## src/rtl/vga_collision_probe_if.sv

```systemverilog
// VGA pixel-stream bus: timing counters, sync/blank flags and the rgb value
// aligned with hcount/vcount on the same cycle.
interface vga_if;
  logic [10:0] hcount;
  logic [10:0] vcount;
  logic        hsync;
  logic        vsync;
  logic        hblnk;
  logic        vblnk;
  logic [11:0] rgb;

  modport in  (input  hcount, vcount, hsync, vsync, hblnk, vblnk, rgb);
  modport out (output hcount, vcount, hsync, vsync, hblnk, vblnk, rgb);
endinterface

```

## src/rtl/vga_collision_probe.sv

```systemverilog
// Counts wall-coloured pixels in four one-pixel strips around the player box once
// per frame and hands the per-direction blocked flags to game logic via valid/ack.
module vga_collision_probe #(
  parameter logic [11:0] WALL_RGB   = 12'h00f,
  parameter int unsigned BOX_SIZE   = 30,
  parameter int unsigned HIT_THRESH = 1
) (
  input  logic        clk,
  input  logic        rst,
  vga_if.in           vga_in,
  input  logic [10:0] pos_x,
  input  logic [10:0] pos_y,
  input  logic        result_ack,
  output logic        result_valid,
  output logic        blocked_up,
  output logic        blocked_down,
  output logic        blocked_left,
  output logic        blocked_right,
  output logic [7:0]  cnt_up,
  output logic [7:0]  cnt_down,
  output logic [7:0]  cnt_left,
  output logic [7:0]  cnt_right,
  output logic        overrun
);

  localparam int unsigned HorPixels = 1024;
  localparam int unsigned VerPixels = 768;
  localparam logic signed [11:0] BoxS = 12'(BOX_SIZE);

  typedef enum logic [1:0] {StIdle, StScan, StReport} state_e;

  // Direction index: 0 up, 1 down, 2 left, 3 right.
  state_e          state_q, state_d;
  logic [10:0]     px_q, px_d, py_q, py_d;
  logic [3:0][7:0] acc_q, acc_d;
  logic [3:0][7:0] cnt_q, cnt_d;
  logic [3:0]      blk_q, blk_d;
  logic            valid_q, valid_d;
  logic            overrun_q, overrun_d;

  logic sample, frame_start, frame_end;
  logic scan_en, report_load;

  assign sample      = ~vga_in.hblnk & ~vga_in.vblnk;
  assign frame_start = sample && (vga_in.hcount == 11'd0) && (vga_in.vcount == 11'd0);
  assign frame_end   = sample && (vga_in.hcount == 11'(HorPixels - 1)) &&
                       (vga_in.vcount == 11'(VerPixels - 1));

  // State register
  always_ff @(posedge clk) begin
    if (rst) begin
      state_q <= StIdle;
    end else begin
      state_q <= state_d;
    end
  end

  // Next-state logic
  always_comb begin
    state_d = state_q;
    unique case (state_q)
      StIdle:   if (frame_start) state_d = StScan;
      StScan:   if (frame_start) state_d = StScan;
                else if (frame_end) state_d = StReport;
      StReport: if (frame_start) state_d = StScan;
      default:  state_d = StIdle;
    endcase
  end

  // FSM outputs; the frame-start pixel belongs to the new frame in every state.
  always_comb begin
    scan_en     = (state_q == StScan) || frame_start;
    report_load = (state_q == StScan) && frame_end && !frame_start;
  end

  always_comb begin
    px_d = frame_start ? pos_x : px_q;
    py_d = frame_start ? pos_y : py_q;
  end

  // Strip membership on the position in force for this pixel.
  logic signed [11:0] hs, vs, pxs, pys;
  logic               in_cols, in_rows, is_wall;
  logic [3:0]         hit;

  always_comb begin
    hs      = $signed({1'b0, vga_in.hcount});
    vs      = $signed({1'b0, vga_in.vcount});
    pxs     = $signed({1'b0, px_d});
    pys     = $signed({1'b0, py_d});
    in_cols = (hs >= pxs) && (hs <= pxs + BoxS - 12'sd1);
    in_rows = (vs >= pys) && (vs <= pys + BoxS - 12'sd1);
    hit[0]  = (vs == pys - 12'sd1) && in_cols;
    hit[1]  = (vs == pys + BoxS) && in_cols;
    hit[2]  = (hs == pxs - 12'sd1) && in_rows;
    hit[3]  = (hs == pxs + BoxS) && in_rows;
    is_wall = sample && scan_en && (vga_in.rgb == WALL_RGB);
  end

  always_comb begin
    for (int i = 0; i < 4; i++) begin
      acc_d[i] = frame_start ? 8'd0 : acc_q[i];
      if (is_wall && hit[i] && (acc_d[i] != 8'hff)) begin
        acc_d[i] = acc_d[i] + 8'd1;
      end
    end
  end

  // Strips that fall off the screen always block.
  logic [12:0] px_end, py_end;
  logic [3:0]  outside;

  always_comb begin
    px_end     = {2'b00, px_q} + 13'(BOX_SIZE);
    py_end     = {2'b00, py_q} + 13'(BOX_SIZE);
    outside[0] = (py_q == 11'd0);
    outside[1] = (py_end >= 13'(VerPixels));
    outside[2] = (px_q == 11'd0);
    outside[3] = (px_end >= 13'(HorPixels));
  end

  always_comb begin
    cnt_d     = cnt_q;
    blk_d     = blk_q;
    valid_d   = valid_q;
    overrun_d = overrun_q;
    if (report_load) begin
      cnt_d = acc_d;
      for (int i = 0; i < 4; i++) begin
        blk_d[i] = (32'(acc_d[i]) >= HIT_THRESH) || outside[i];
      end
      valid_d   = 1'b1;
      overrun_d = valid_q && !result_ack;
    end else if (valid_q && result_ack) begin
      valid_d   = 1'b0;
      overrun_d = 1'b0;
    end
  end

  always_ff @(posedge clk) begin
    if (rst) begin
      px_q      <= '0;
      py_q      <= '0;
      acc_q     <= '0;
      cnt_q     <= '0;
      blk_q     <= '0;
      valid_q   <= 1'b0;
      overrun_q <= 1'b0;
    end else begin
      px_q      <= px_d;
      py_q      <= py_d;
      acc_q     <= acc_d;
      cnt_q     <= cnt_d;
      blk_q     <= blk_d;
      valid_q   <= valid_d;
      overrun_q <= overrun_d;
    end
  end

  assign result_valid  = valid_q;
  assign overrun       = overrun_q;
  assign cnt_up        = cnt_q[0];
  assign cnt_down      = cnt_q[1];
  assign cnt_left      = cnt_q[2];
  assign cnt_right     = cnt_q[3];
  assign blocked_up    = blk_q[0];
  assign blocked_down  = blk_q[1];
  assign blocked_left  = blk_q[2];
  assign blocked_right = blk_q[3];

endmodule

```

## src/flat_wrapper.sv

```systemverilog
// flat-port wrapper written by rule: the top's interface ports become plain ports
module vga_collision_probe_flat 
#(
  parameter logic [11:0] WALL_RGB   = 12'h00f,
  parameter int unsigned BOX_SIZE   = 30,
  parameter int unsigned HIT_THRESH = 1
)
  (clk, rst, pos_x, pos_y, result_ack, result_valid, blocked_up, blocked_down, blocked_left, blocked_right, cnt_up, cnt_down, cnt_left, cnt_right, overrun, vga_in_hcount, vga_in_vcount, vga_in_hsync, vga_in_vsync, vga_in_hblnk, vga_in_vblnk, vga_in_rgb);
  vga_if vga_in_i ();
  input  logic clk;
  input  logic rst;
  input  logic [10:0] pos_x;
  input  logic [10:0] pos_y;
  input  logic result_ack;
  output logic result_valid;
  output logic blocked_up;
  output logic blocked_down;
  output logic blocked_left;
  output logic blocked_right;
  output logic [7:0] cnt_up;
  output logic [7:0] cnt_down;
  output logic [7:0] cnt_left;
  output logic [7:0] cnt_right;
  output logic overrun;
  input wire logic [$bits(vga_in_i.hcount)-1:0] vga_in_hcount;
  input wire logic [$bits(vga_in_i.vcount)-1:0] vga_in_vcount;
  input wire logic [$bits(vga_in_i.hsync)-1:0] vga_in_hsync;
  input wire logic [$bits(vga_in_i.vsync)-1:0] vga_in_vsync;
  input wire logic [$bits(vga_in_i.hblnk)-1:0] vga_in_hblnk;
  input wire logic [$bits(vga_in_i.vblnk)-1:0] vga_in_vblnk;
  input wire logic [$bits(vga_in_i.rgb)-1:0] vga_in_rgb;
  assign vga_in_i.hcount = vga_in_hcount;
  assign vga_in_i.vcount = vga_in_vcount;
  assign vga_in_i.hsync = vga_in_hsync;
  assign vga_in_i.vsync = vga_in_vsync;
  assign vga_in_i.hblnk = vga_in_hblnk;
  assign vga_in_i.vblnk = vga_in_vblnk;
  assign vga_in_i.rgb = vga_in_rgb;
  vga_collision_probe #(.WALL_RGB(WALL_RGB), .BOX_SIZE(BOX_SIZE), .HIT_THRESH(HIT_THRESH)) u_core (.clk(clk), .rst(rst), .vga_in(vga_in_i), .pos_x(pos_x), .pos_y(pos_y), .result_ack(result_ack), .result_valid(result_valid), .blocked_up(blocked_up), .blocked_down(blocked_down), .blocked_left(blocked_left), .blocked_right(blocked_right), .cnt_up(cnt_up), .cnt_down(cnt_down), .cnt_left(cnt_left), .cnt_right(cnt_right), .overrun(overrun));
endmodule
```

## config.mk

```make
export PLATFORM = ihp-sg13g2
export DESIGN_NAME = vga_collision_probe_flat
export DESIGN_NICKNAME = d
export VERILOG_FILES = /design/src/rtl/vga_collision_probe_if.sv /design/src/rtl/vga_collision_probe.sv /design/src/flat_wrapper.sv
export SDC_FILE = /design/constraint.sdc
export NUM_CORES = 1
export LEC_CHECK = 0
export BUFFER_PORTS_ARGS = -buffer_cell sg13g2_buf_4
export CORE_ASPECT_RATIO = 1.25
export CORE_UTILIZATION = 52
export CTS_CLUSTER_SIZE = 5
export DETAILED_ROUTE_END_ITERATION = 10
export GPL_ROUTABILITY_DRIVEN = 0
export PLACE_DENSITY = 0.72
export SLEW_MARGIN = 0
export SYNTH_ARGS = -nofsm -noshare
export SYNTH_HDL_FRONTEND = slang
export SYNTH_SLANG_ARGS = --single-unit
export TNS_END_PERCENT = 20
```

## constraint.sdc

```tcl
create_clock -name clk -period 3.85 [get_ports clk]
set_input_delay 0.1925 -clock clk [delete_from_list [all_inputs] [get_ports clk]]
set_output_delay 0.1925 -clock clk [all_outputs]
set_load 0.02 [all_outputs]
```

---- Yosys cells after proc, flatten, opt, wreduce, memory -nomap -nowiden ----
Index checks and enable logic that the tools add are counted.
word-level totals
  register bits ........................... 94
  logic and storage cells ................. 110
  input port bits ......................... 63
  output and inout port bits .............. 38
operators by class
  $add $sub $neg .......................... 12
  reduce and logical (&&, ||, !) cells .... 39
  multiplexer cells ....................... 17
  bitwise logic cells ..................... 3
  equal/unequal tests ..................... 15
  $lt $le $gt $ge ......................... 10
operators by type and width
  operator               count
  $mux 8                 8
  $add 11x5->12 const B  4
  $eq 12x12->1           4
  $logic_not 11->1       4
  $add 8x1->8 const B    4
  $ge 8x1->1 const B     4
  $ne 8x8->1 const B     4
  $le 12x12->1           2
  $logic_and 1x1->1      24
  $sub 11x1->12 const B  2
  $sub 12x2->12 const B  2
  $eq 11x10->1 const B   2
  $ge 11x11->1           2
  $mux 11                2
  $ge 13x10->1 const B   1
  $ge 13x11->1 const B   1
  $eq 12x4->1 const B    1
  $mux 2                 3
  $logic_or 1x1->1       5
  $pmux 2 s2             1
  $mux 1                 3
  $ne 3x1->1 const B     1
  $eq 2x1->1 const B     1
  $eq 2x2->1 const B     1
  8 further kinds        10

---- Logic depth before layout (Yosys ltp) ----
Gate-level depths: netlist of the first run.
  word-level depth ........................ 15
  gate-level depth with buffers ........... 19
  gate-level depth less buffers ........... 12

---- Worst setup path before layout of the first run ----
No wires, ideal clock.
  path kind ............................... input to register
  from .................................... input port vga_in_vcount[5]
  to ...................................... register u_core.cnt_q (netlist bit u_core.cnt_left[5])
  stages .................................. 16
  setup time .............................. 122 ps
  path slack .............................. 1490 ps
  path buffers ............................ 4
  data required time ...................... 3728 ps
  data arrival time ....................... 2237 ps
  path through ............................ buf_2 > nor4_2 > and4_2 > buf_8 > nand2_2 > buf_8 > mux2_2 > or4_1 > o21ai_1 > a22oi_1 > nor4_2 > and4_1 > buf_4 > nand4_1 > xor2_1 > a21oi_2
between the ends
  longest elaborated chain between the ends .. 11
  elaborated cells between the ends (all ways) .. 26
  classes of those cells .................. 4 x add/sub; 2 x order compare; 3 x eq/ne; 4 x mux; 13 x reduce/logical
RTL lines
  item                            line                        source
  start: declaration              flat_wrapper.sv:26          input wire logic [$bits(vga_in_i.vcount)-1:0] vga_in_vcount;
  $logic_not 11->1                vga_collision_probe.sv:45   assign frame_start = sample && (vga_in.hcount == 11'd0) && (vga_in.vcount == 11'd0);
  $logic_and 1x1->1               vga_collision_probe.sv:45
  $mux 11                         vga_collision_probe.sv:78   py_d = frame_start ? pos_y : py_q;
  $add 11x5->12                   vga_collision_probe.sv:92   in_rows = (vs >= pys) && (vs <= pys + BoxS - 12'sd1);
  $sub 12x2->12                   vga_collision_probe.sv:92
  $le 12x12->1                    vga_collision_probe.sv:92
  $logic_and 1x1->1               vga_collision_probe.sv:92
  $logic_and 1x1->1               vga_collision_probe.sv:95   hit[2] = (hs == pxs - 12'sd1) && in_rows;
  $logic_and 1x1->1 (2 in a row)  vga_collision_probe.sv:103  if (is_wall && hit[i] && (acc_d[i] != 8'hff)) begin
  $mux 8                          vga_collision_probe.sv:103
  end signal: assignment          vga_collision_probe.sv:153  cnt_q <= cnt_d;
  end: declaration                vga_collision_probe.sv:36   logic [3:0][7:0] cnt_q, cnt_d;
Parallel ways exist; a longest one is shown, timed or not.
A chain may end at the register's enable or synchronous reset.

---- Worst setup path after layout of the first run ----
  from .................................... input port vga_in_vcount[5]
  to ...................................... register u_core.cnt_q (netlist bit u_core.cnt_up[2])
between the ends
  longest elaborated chain between the ends .. 11
  elaborated cells between the ends (all ways) .. 26
  classes of those cells .................. 4 x add/sub; 2 x order compare; 3 x eq/ne; 4 x mux; 13 x reduce/logical
RTL lines
  item                            line                        source
  $logic_not 11->1                vga_collision_probe.sv:45
  $logic_and 1x1->1               vga_collision_probe.sv:45
  $mux 11                         vga_collision_probe.sv:77   px_d = frame_start ? pos_x : px_q;
  $add 11x5->12                   vga_collision_probe.sv:91   in_cols = (hs >= pxs) && (hs <= pxs + BoxS - 12'sd1);
  $sub 12x2->12                   vga_collision_probe.sv:91
  $le 12x12->1                    vga_collision_probe.sv:91
  $logic_and 1x1->1               vga_collision_probe.sv:91
  $logic_and 1x1->1               vga_collision_probe.sv:93   hit[0] = (vs == pys - 12'sd1) && in_cols;
  $logic_and 1x1->1 (2 in a row)  vga_collision_probe.sv:103
  $mux 8                          vga_collision_probe.sv:103
Parallel ways exist; a longest one is shown, timed or not.

==> run summary, run 1 <==
Routed Antenna Nets = 0
worst-case clock skew = 14.6 ps
Worst Path Required = 4040 ps
first-pass GRT wire length = 60400 µm
count leader, synth = nor2_1
Starting Density = 0.528
Arr. time, crit path = 3060 ps
GR Overflow Total = 0
Worst Max-Slew Pin Slew = 540 ps
clock sinks = 94
Yosys cell types = 40
final wirelength = 38800 µm
Pleak = 855 nW
PD cells = 130 nW/µm²
kind of critical path = input pin to flop
top cells by area, synth = dfrbpq_1 28%, o21ai_1 5.9%, a21oi_1 5.6%
crit path capture type = flop
syn_area_per_cell = 13.2 µm²
failing checks = max-fanout violations
crit-path max FO = 8
DRC Markers = 0
Min-Delay Path Class = input pin to flop
cell area after synthesis = 16400 µm²
Finished Core Util = 0.602
post-synthesis sequential area ratio = 0.280
Core Rows = 52
die width = 194 µm
Worst-path clk slew = 30 ps
# hold bufs at CTS = 0
port bufs = 98
num tapcells = 0
Period minus WS final = 2870 ps
Mapped Cells = 1249
Final period util = 0.745
antenna violations before repair = 0
Hold Fails Final Rpt = 0
max-fanout violation count = 1
share of the synthesized area in the top cell type = 0.280
unrepaired setup endpoints after global routing = no
Max Cap Violations = 0
HPWL after detailed placement = 31700 µm
Layout area overhead = 14.0%
drt pass-1 iters = 7
final net count = 1503
Longest Clk Path Bufs = 2
CTS buffer count = 17
status = finished, violations left
Vias/cell = 6.63
fmax = 349 MHz
total number of vias = 9553
clock root cell = buf_8
PostCTS Resize Cnt = 0
final setup fails = 0
relative slew slack = 0.785
Synth area leader = dfrbpq_1
vias in the first global route = 9125
total negative slack = 0 ps
H-tree depth = 4
DRT iter0 DRCs = 848
commonest register cell after synthesis = dfrbpq_1
maximum vdd drop = 2630 µV
Yosys reg bits = 94
I/O pins = 101
yosys warns = 1
antenna diode count = 0
die area = 45300 µm²
setup bufs post-CTS = 0
fraction of layout instances using a drive strength above 1 = 0.107
max-slew violations = 0
Startpoint Class = input pin
largest net degree at the start of global routing = 17
core area = 31100 µm²
CTS tree = done
Total Routing Usage GR = 0.114
Die Ht = 234 µm
routed len/inst = 26.9 µm
clock latency on the worst-skew pair = 310 ps
synth cell count leaders = 126 x nor2_1, 107 x o21ai_1, 102 x a21oi_1, 96 x nand2_1, 94 x dfrbpq_1
## power breakdown
part           internal, W  total, W    switching (W)
Combinational    0.0000701  0.000180         0.000109
Sequential         0.00132   0.00132  0.0000000000172
Clock             0.000624  0.000934         0.000310
## metrics by stage
step / setup WS (ps) / cell area (µm²) / hold WS [ps] / std cells / total power, W
after CTS: 1050 / 18700 / 22.9 / 1440 / 0.00245
after floorplan: 1490 / 17100 / 283 / 1342 / 0.00145
final: 983 / 18700 / 43.7 / 1440 / 0.00244
after global placement: 769 / 18000 / 286 / 1421 / 0.00151
after detailed placement: 740 / 18000 / 289 / 1421 / 0.00151
after global routing: 776 / 18700 / 16.2 / 1440 / 0.00250
## metal layers
| metal | routed length [µm] | part of all wire | vias to the layer above | GRT usage |
|---|---|---|---|---|
| Metal4 | 3150 | 0.081 | 12 | 0.00383 |
| Metal3 | 17000 | 0.44 | 474 | 0.178 |
| Metal1 | - | - | 4722 | - |
| Metal2 | 18600 | 0.48 | 4345 | 0.285 |
| Metal5 | 35 | 0.00090 | - | 0 |
## flip-flops by register name, summed over array words and instances, names as in the netlist
register / cells
u_core.cnt_right: 8
u_core.cnt_up: 8
u_core.px_q: 11
u_core.overrun: 1
u_core.blk_q: 4
u_core.acc_q: 32
u_core.state_q: 2
u_core.cnt_down: 8
u_core.py_q: 11
u_core.cnt_left: 8
u_core.result_valid: 1
## cell usage in the layout, fill, tap and decap left out, types with 6 or more instances in the layout
master      n
nor2_1    126
o21ai_1   107
buf_1     107
a21oi_1   102
buf_4      98
nand2_1    96
dfrbpq_1   94
tiehi      94
nand3_1    61
xnor2_1    61
inv_1      59
nor3_1     45
nand4_1    39
mux2_1     39
and2_1     31
nor4_1     27
and3_1     22
a221oi_1   22
nor2b_1    20
nand2b_1   20
xor2_1     20
or4_1      18
or2_1      16
a21o_1     16
buf_16     16
a22oi_1    15
nor4_2     14
or3_1      11
and4_1     10
nor2_2      7
a21oi_2     6
nor3_2      6
nand3b_1    6
## worst max-delay path: stages
cell     delay (ps)
buf_4            90
nor4_2          210
and4_2          270
buf_1           180
buf_1           190
buf_1           210
a22oi_1         120
a22oi_1         180
a22oi_1         100
o21ai_1          80
or4_1           190
nand4_1         360
buf_1           210
nor3_1          140
xnor2_1         120
o21ai_1         110
and2_1          100
## cells by family after synthesis
logic type,Yosys count,synth area share
compound gates,268,0.162
buf+inv,183,0.0998
other cells,1,0.000442
xor+xnor,81,0.0716
flops,94,0.280
simple gates,580,0.337
mux,42,0.0489
## worst paths after layout
kind | slack, ps | cells past startpoint | start | to
setup / recovery | 980 | 17 | vga_in_vcount[5] | u_core.cnt_up[2]
setup reg to reg | 1230 | 13 | u_core.px_q[1] | u_core.cnt_left[1]
hold / removal | 40 | 2 | rst | u_core.result_valid
hold reg to reg | 300 | 2 | u_core.cnt_down[1] | u_core.cnt_down[1]
## cell type report
type	count	area, µm²
inverter	57	310
sequential	94	4600
clock inverter	2	10.9
fill	1774	12400
multi-input combinational	971	10200
clock buffer	17	749
timing repair buffer	205	2200
tie	94	682
Power figures use the tool's default switching activity.
==> run 2, diff against run 1 <==
clock period = 2.69 ns   (was 3.85 ns; I/O delays follow)
==> run 2 against run 1 <==
  * The run still ends with max-fanout violations unresolved
  * Total power is 43% higher
  * Global-route usage is 0.18 points higher
  * Combinational power is 47% higher
  * Sequential power is 43% higher
  * Non-clock buffer count is 42 higher
  * Final area is 2.2% higher
  * Sequential share of layout area is 0.54 points lower
  * Hold slack worse by 8.2 ps
  * Clock power is 43% higher
  * Critical endpoint is now u_core.cnt_right[0]
  * Largest cell class unchanged
==> run summary, run 2 (synthesized netlist as in run 1, its figures left out) <==
port bufs = 98
total number of vias = 9668
CTS buffer count = 17
Worst Path Required = 2880 ps
Hold Fails Final Rpt = 0
Post-Place Cells = 1457
Finished Core Util = 0.615
I/O pins = 101
largest net degree at the start of global routing = 17
hold path endpoint = u_core.py_q[7]
PD cells = 182 nW/µm²
Core Rows = 52
core area = 31100 µm²
pre-CTS WS = -42.6 ps
filler-free cell count of the finished design = 1482
Vias/cell = 6.52
routed len/inst = 26.9 µm
fmax = 399 MHz
Final period util = 0.933
Arr. time, crit path = 2700 ps
Top Registers = u_core.acc_q x32, u_core.px_q x11, u_core.py_q x11
antenna violations before repair = 0
number of flip-flops in the largest register = 32
max-fanout violation count = 1
Worst Max-Slew Pin Slew = 450 ps
DRT iter0 DRCs = 866
Starting Density = 0.528
kind of critical path = flop to flop
Min-Delay Path Class = input pin to flop
R2R depth = 13
Reg2Reg Setup Slack = 180 ps
hold path cells = 3
Routed Antenna Nets = 0
worst setup margin = 181 ps
Total Routing Usage GR = 0.116
largest register by flop count = u_core.acc_q
Layout area overhead = 16.6%
Reg-to-Reg Start = u_core.py_q[3]
unrepaired setup endpoints after global routing = no
die area = 45300 µm²
final wirelength = 39800 µm
status = finished, violations left
crit-path max FO = 7
HPWL after detailed placement = 32400 µm
final net count = 1545
most common cell after layout, fill and taps aside = buf_1
num tapcells = 0
GR Overflow Total = 0
Worst R2R End = u_core.cnt_right[0]
antenna diode count = 0
DRC Markers = 0
min-delay src = pos_y[7]
worst-case clock skew = 4.88 ps
vias in the first global route = 9298
crit path capture type = flop
maximum vdd drop = 14800 µV
clock latency on the worst-skew pair = 300 ps
first-pass GRT wire length = 61000 µm
Pleak = 841 nW
Startpoint Class = flop
drt pass-1 iters = 5
max-slew violations = 0
clock root cell = buf_8
failing checks = max-fanout violations
final setup fails = 0
H-tree depth = 4
Longest Clk Path Bufs = 2
Worst-path clk slew = 30 ps
relative slew slack = 0.820
Max Cap Violations = 0
CTS tree = done
WHS = 35.4 ps
die width = 194 µm
Period minus WS final = 2510 ps
clock sinks = 94
fraction of layout instances using a drive strength above 1 = 0.119
Die Ht = 234 µm
commonest cells after routing, fill and taps aside = 127 x buf_1, 126 x nor2_1, 107 x o21ai_1, 102 x a21oi_1, 100 x buf_4
## run 2: changes by cell type in the layout (fill, tap and decap cells not counted), sizes merged
| cell | change |
|---|---|
| dlygate4sd3 | +1 |
| buf | +41 |
## run 2: area by class of cell
| class | count | area [µm²] |
|---|---|---|
| fill | 1758 | 12000 |
| multi-input combinational | 971 | 10200 |
| sequential | 94 | 4600 |
| timing repair buffer | 247 | 2610 |
| clock buffer | 17 | 749 |
| tie | 94 | 682 |
| inverter | 57 | 310 |
| clock inverter | 2 | 10.9 |
## run 2: where the power goes
part	switching, W	internal, W
logic	0.000161	0.000103
registers	0.0000000000263	0.00189
clock network	0.000443	0.000893
total	0.000603	0.00289
## run 2: repair_timing
| item | 4_1_cts | 5_1_grt |
|---|---|---|
| setup buffers | 0 | 5 |
| hold buffers | 1 | 0 |
| setup endpoints to repair | 0 | 5 |
| resized for setup | 0 | 1 |
| hold endpoints to repair | 3 | 0 |
## run 2: worst max path at each step
stage	startpoint	end	slack, ps	cells after the start
finish	u_core.py_q[3]	u_core.cnt_right[0]	180	13
global route	vga_in_hcount[0]	u_core.cnt_down[5]	8	16
CTS	u_core.py_q[3]	u_core.cnt_right[0]	220	13
detailed placement	vga_in_hcount[0]	u_core.cnt_left[3]	-40	17
global placement	vga_in_hcount[0]	u_core.cnt_left[5]	10	16
floorplan	vga_in_vcount[5]	u_core.cnt_left[5]	390	16
## run 2: through the flow
stage	power, W	instance area, µm²	TNS [ps]
4_1_cts	0.00351	19100	0
5_1_grt	0.00360	19200	0
2_1_floorplan	0.00207	17100	0
3_3_place_gp	0.00216	18300	0
3_5_place_dp	0.00216	18300	-216
6_report	0.00349	19200	0
## run 2: worst max-delay path: stages, from the launching register on
cell	delay, ps
dfrbpq_1	260
or4_1	190
and3_1	200
nand4_1	140
mux2_1	240
or4_1	190
nand3_1	90
nor2_1	80
nor4_2	250
nand4_1	170
buf_2	170
nor2_2	120
nand4_1	160
and4_1	140
## run 2: layer usage
layer | wire [µm] | GRT usage | up-vias
Metal1 | - | - | 4821
Metal2 | 19300 | 0.286 | 4362
Metal3 | 17200 | 0.182 | 475
Metal4 | 3180 | 0.00489 | 10
Metal5 | 108 | 0 | -
==> run 3, diff against run 2 <==
ABC_AREA = 1   (was not set)
PLACE_DENSITY = 0.73   (was 0.72)
==> run 3 against run 2 <==
  * The flow still finishes with violations (max-fanout violations)
  * Largest power group unchanged
  * Via count shrank 7.0%
  * First-iteration DRC count shrank 34%
  * Final area shrank 1.5%
  * Critical path type is now input pin to flop
  * Clock-buffer cell count is the same
  * Routed wire length shrank 17%
  * Total power shrank 1.1%
  * Register-to-register slack gained 90 ps
==> run summary, run 3 <==
Yosys cell types = 33
H-tree depth = 4
Mapped Cells = 1159
antenna diode count = 0
HPWL after detailed placement = 26900 µm
clock latency on the worst-skew pair = 300 ps
share of the synthesized area in the top cell type = 0.336
top cells by area, synth = dfrbpq_1 34%, nand2_1 12%, nor2_1 8.7%
internal power component = 0.00288 W
crit-path max FO = 7
clock sinks = 94
most common cell after layout, fill and taps aside = buf_1
Yosys reg bits = 94
Routed Antenna Nets = 0
Worst Max-Slew Pin Slew = 305 ps
Longest Clk Path Bufs = 2
num tapcells = 0
max-fanout violation count = 1
Metal4 Wirelength = 1740 µm
Top Registers = u_core.acc_q x32, u_core.px_q x11, u_core.py_q x11
Pleak = 526 nW
Starting Density = 0.533
count leader, synth = nand2_1
Post-Place Cells = 1602
maximum vdd drop = 7590 µV
unrepaired setup endpoints after global routing = yes
Worst path max stage delay = 170 ps
worst path bufs/invs = 6
Design Area, Final = 18900 µm²
Vias/cell = 5.44
largest register by flop count = u_core.acc_q
cell area after synthesis = 13700 µm²
die width = 180 µm
Combinational Power Share = 0.066
Core Rows = 47
first-pass GRT wire length = 52000 µm
final net count = 1717
Max Cap Violations = 0
post-synthesis sequential area ratio = 0.336
part of the power in registers = 0.548
Psw = 0.000569 W
# fillers = 1370
fraction of layout instances using a drive strength above 1 = 0.150
filler-free cell count of the finished design = 1654
Layout area overhead = 37.4%
I/O pins = 101
GR Overflow Total = 0
max-slew violations = 0
relative slew slack = 0.878
worst-case clock skew = 16.3 ps
CTS buffer count = 17
final setup fails = 0
status = finished, violations left
worst setup margin = 36.7 ps
vias in the first global route = 8805
Finished Core Util = 0.732
DRT iter0 DRCs = 569
Period minus WS final = 2650 ps
Total Routing Usage GR = 0.111
Synth area leader = dfrbpq_1
Min-Delay Path Class = input pin to flop
antenna violations before repair = 0
clock power share = 0.386
Startpoint Class = input pin
Die Ht = 217 µm
Crit path top cell by count = nand2_2
clock root cell = buf_8
total number of vias = 8993
failing checks = max-fanout violations
Net Sw Frac = 0.165
number of flip-flops in the largest register = 32
Hold Fails Final Rpt = 0
Metal2 wire length = 17300 µm
DR WL Metal3 = 13900 µm
pre-CTS WS = -233 ps
DP Area = 17600 µm²
PD cells = 183 nW/µm²
yosys warns = 1
fmax = 377 MHz
Final period util = 0.986
commonest cells after routing, fill and taps aside = 302 x buf_1, 205 x nand2_1, 155 x nor2_1, 133 x inv_1, 104 x buf_4
syn_area_per_cell = 11.8 µm²
core area = 25800 µm²
Worst Path Required = 2870 ps
port bufs = 98
final wirelength = 33000 µm
Arr. time, crit path = 2830 ps
commonest register cell after synthesis = dfrbpq_1
kind of critical path = input pin to flop
CTS tree = done
CP max stage cell = nand3_1
die area = 39100 µm²
routed len/inst = 20.0 µm
synth cell count leaders = 225 x nand2_1, 165 x nor2_1, 133 x inv_1, 94 x dfrbpq_1, 80 x o21ai_1
Worst-path clk slew = 30 ps
largest net degree at the start of global routing = 17
DRC Markers = 0
CP top delay family = simple AND/OR/NAND/NOR gates
crit path capture type = flop
drt pass-1 iters = 5
-- run 3: cell type report --
cell class | count | area, µm² | share of cell area
multi-input cells | 876 | 7970 | 0.423
flip-flops and latches | 94 | 4600 | 0.244
repair buffers | 435 | 4100 | 0.217
clock buffers | 17 | 749 | 0.0397
inverters | 136 | 749 | 0.0397
tie cells | 94 | 682 | 0.0362
clock inverters | 2 | 10.9 | 0.000577
-- run 3: routing by layer --
metal / up-vias / share of wire / global-route usage
Metal5: - / 0.00033 / 0
Metal4: 4 / 0.053 / 0.00444
Metal3: 294 / 0.42 / 0.171
Metal2: 3962 / 0.52 / 0.281
Metal1: 4733 / - / -
-- run 3: final timing paths --
path                                        start            endpoint  slack (ps)  cells after the start
worst min register to register  u_core.state_q[0]   u_core.state_q[0]         300                      1
worst max-delay path             vga_in_hcount[7]  u_core.cnt_left[7]          40                     31
worst min-delay path                   result_ack      u_core.overrun          70                      3
worst max register to register     u_core.py_q[3]  u_core.cnt_left[7]         270                     22
-- run 3: logic make-up (layout without fill, tap and decap cells) --
kind of cell	after synthesis	after routing	share of synthesized area
other	1	94	0.000529
DFF	94	94	0.336
muxes	2	2	0.00264
xor gates and xnor gates	43	43	0.0455
buffers and inverters	188	590	0.0956
and+or+nand+nor	664	664	0.406
AOI/OAI and AO/OA	167	167	0.114
-- run 3: repair_timing --
action / in CTS / in global routing
setup buffers: 0 / 33
hold buffers: 1 / 0
endpoints found under the setup margin: 0 / 42
resized for setup: 0 / 56
endpoints found under the hold margin: 1 / 0
-- run 3: worst min-delay path: stages --
cell and delay, ps:
buf_4 70, nand2b_1 70, a21oi_1 60
-- run 3: power by group through the flow --
stage                     combinational, W  clock [W]  sequential [W]
final                             0.000229    0.00133         0.00189
after global routing              0.000253    0.00141         0.00189
after CTS                         0.000215    0.00135         0.00189
after detailed placement          0.000213          0         0.00191
after global placement            0.000211          0         0.00191
after floorplan                   0.000111          0         0.00191
-- run 3: through the flow --
step	hold WS, ps	setup TNS, ps	power [W]
floorplan	278	0	0.00202
global placement	288	-1560	0.00212
detailed placement	298	-5150	0.00212
CTS	54.1	0	0.00346
global route	60.1	-2290	0.00355
finish	73.8	0	0.00345
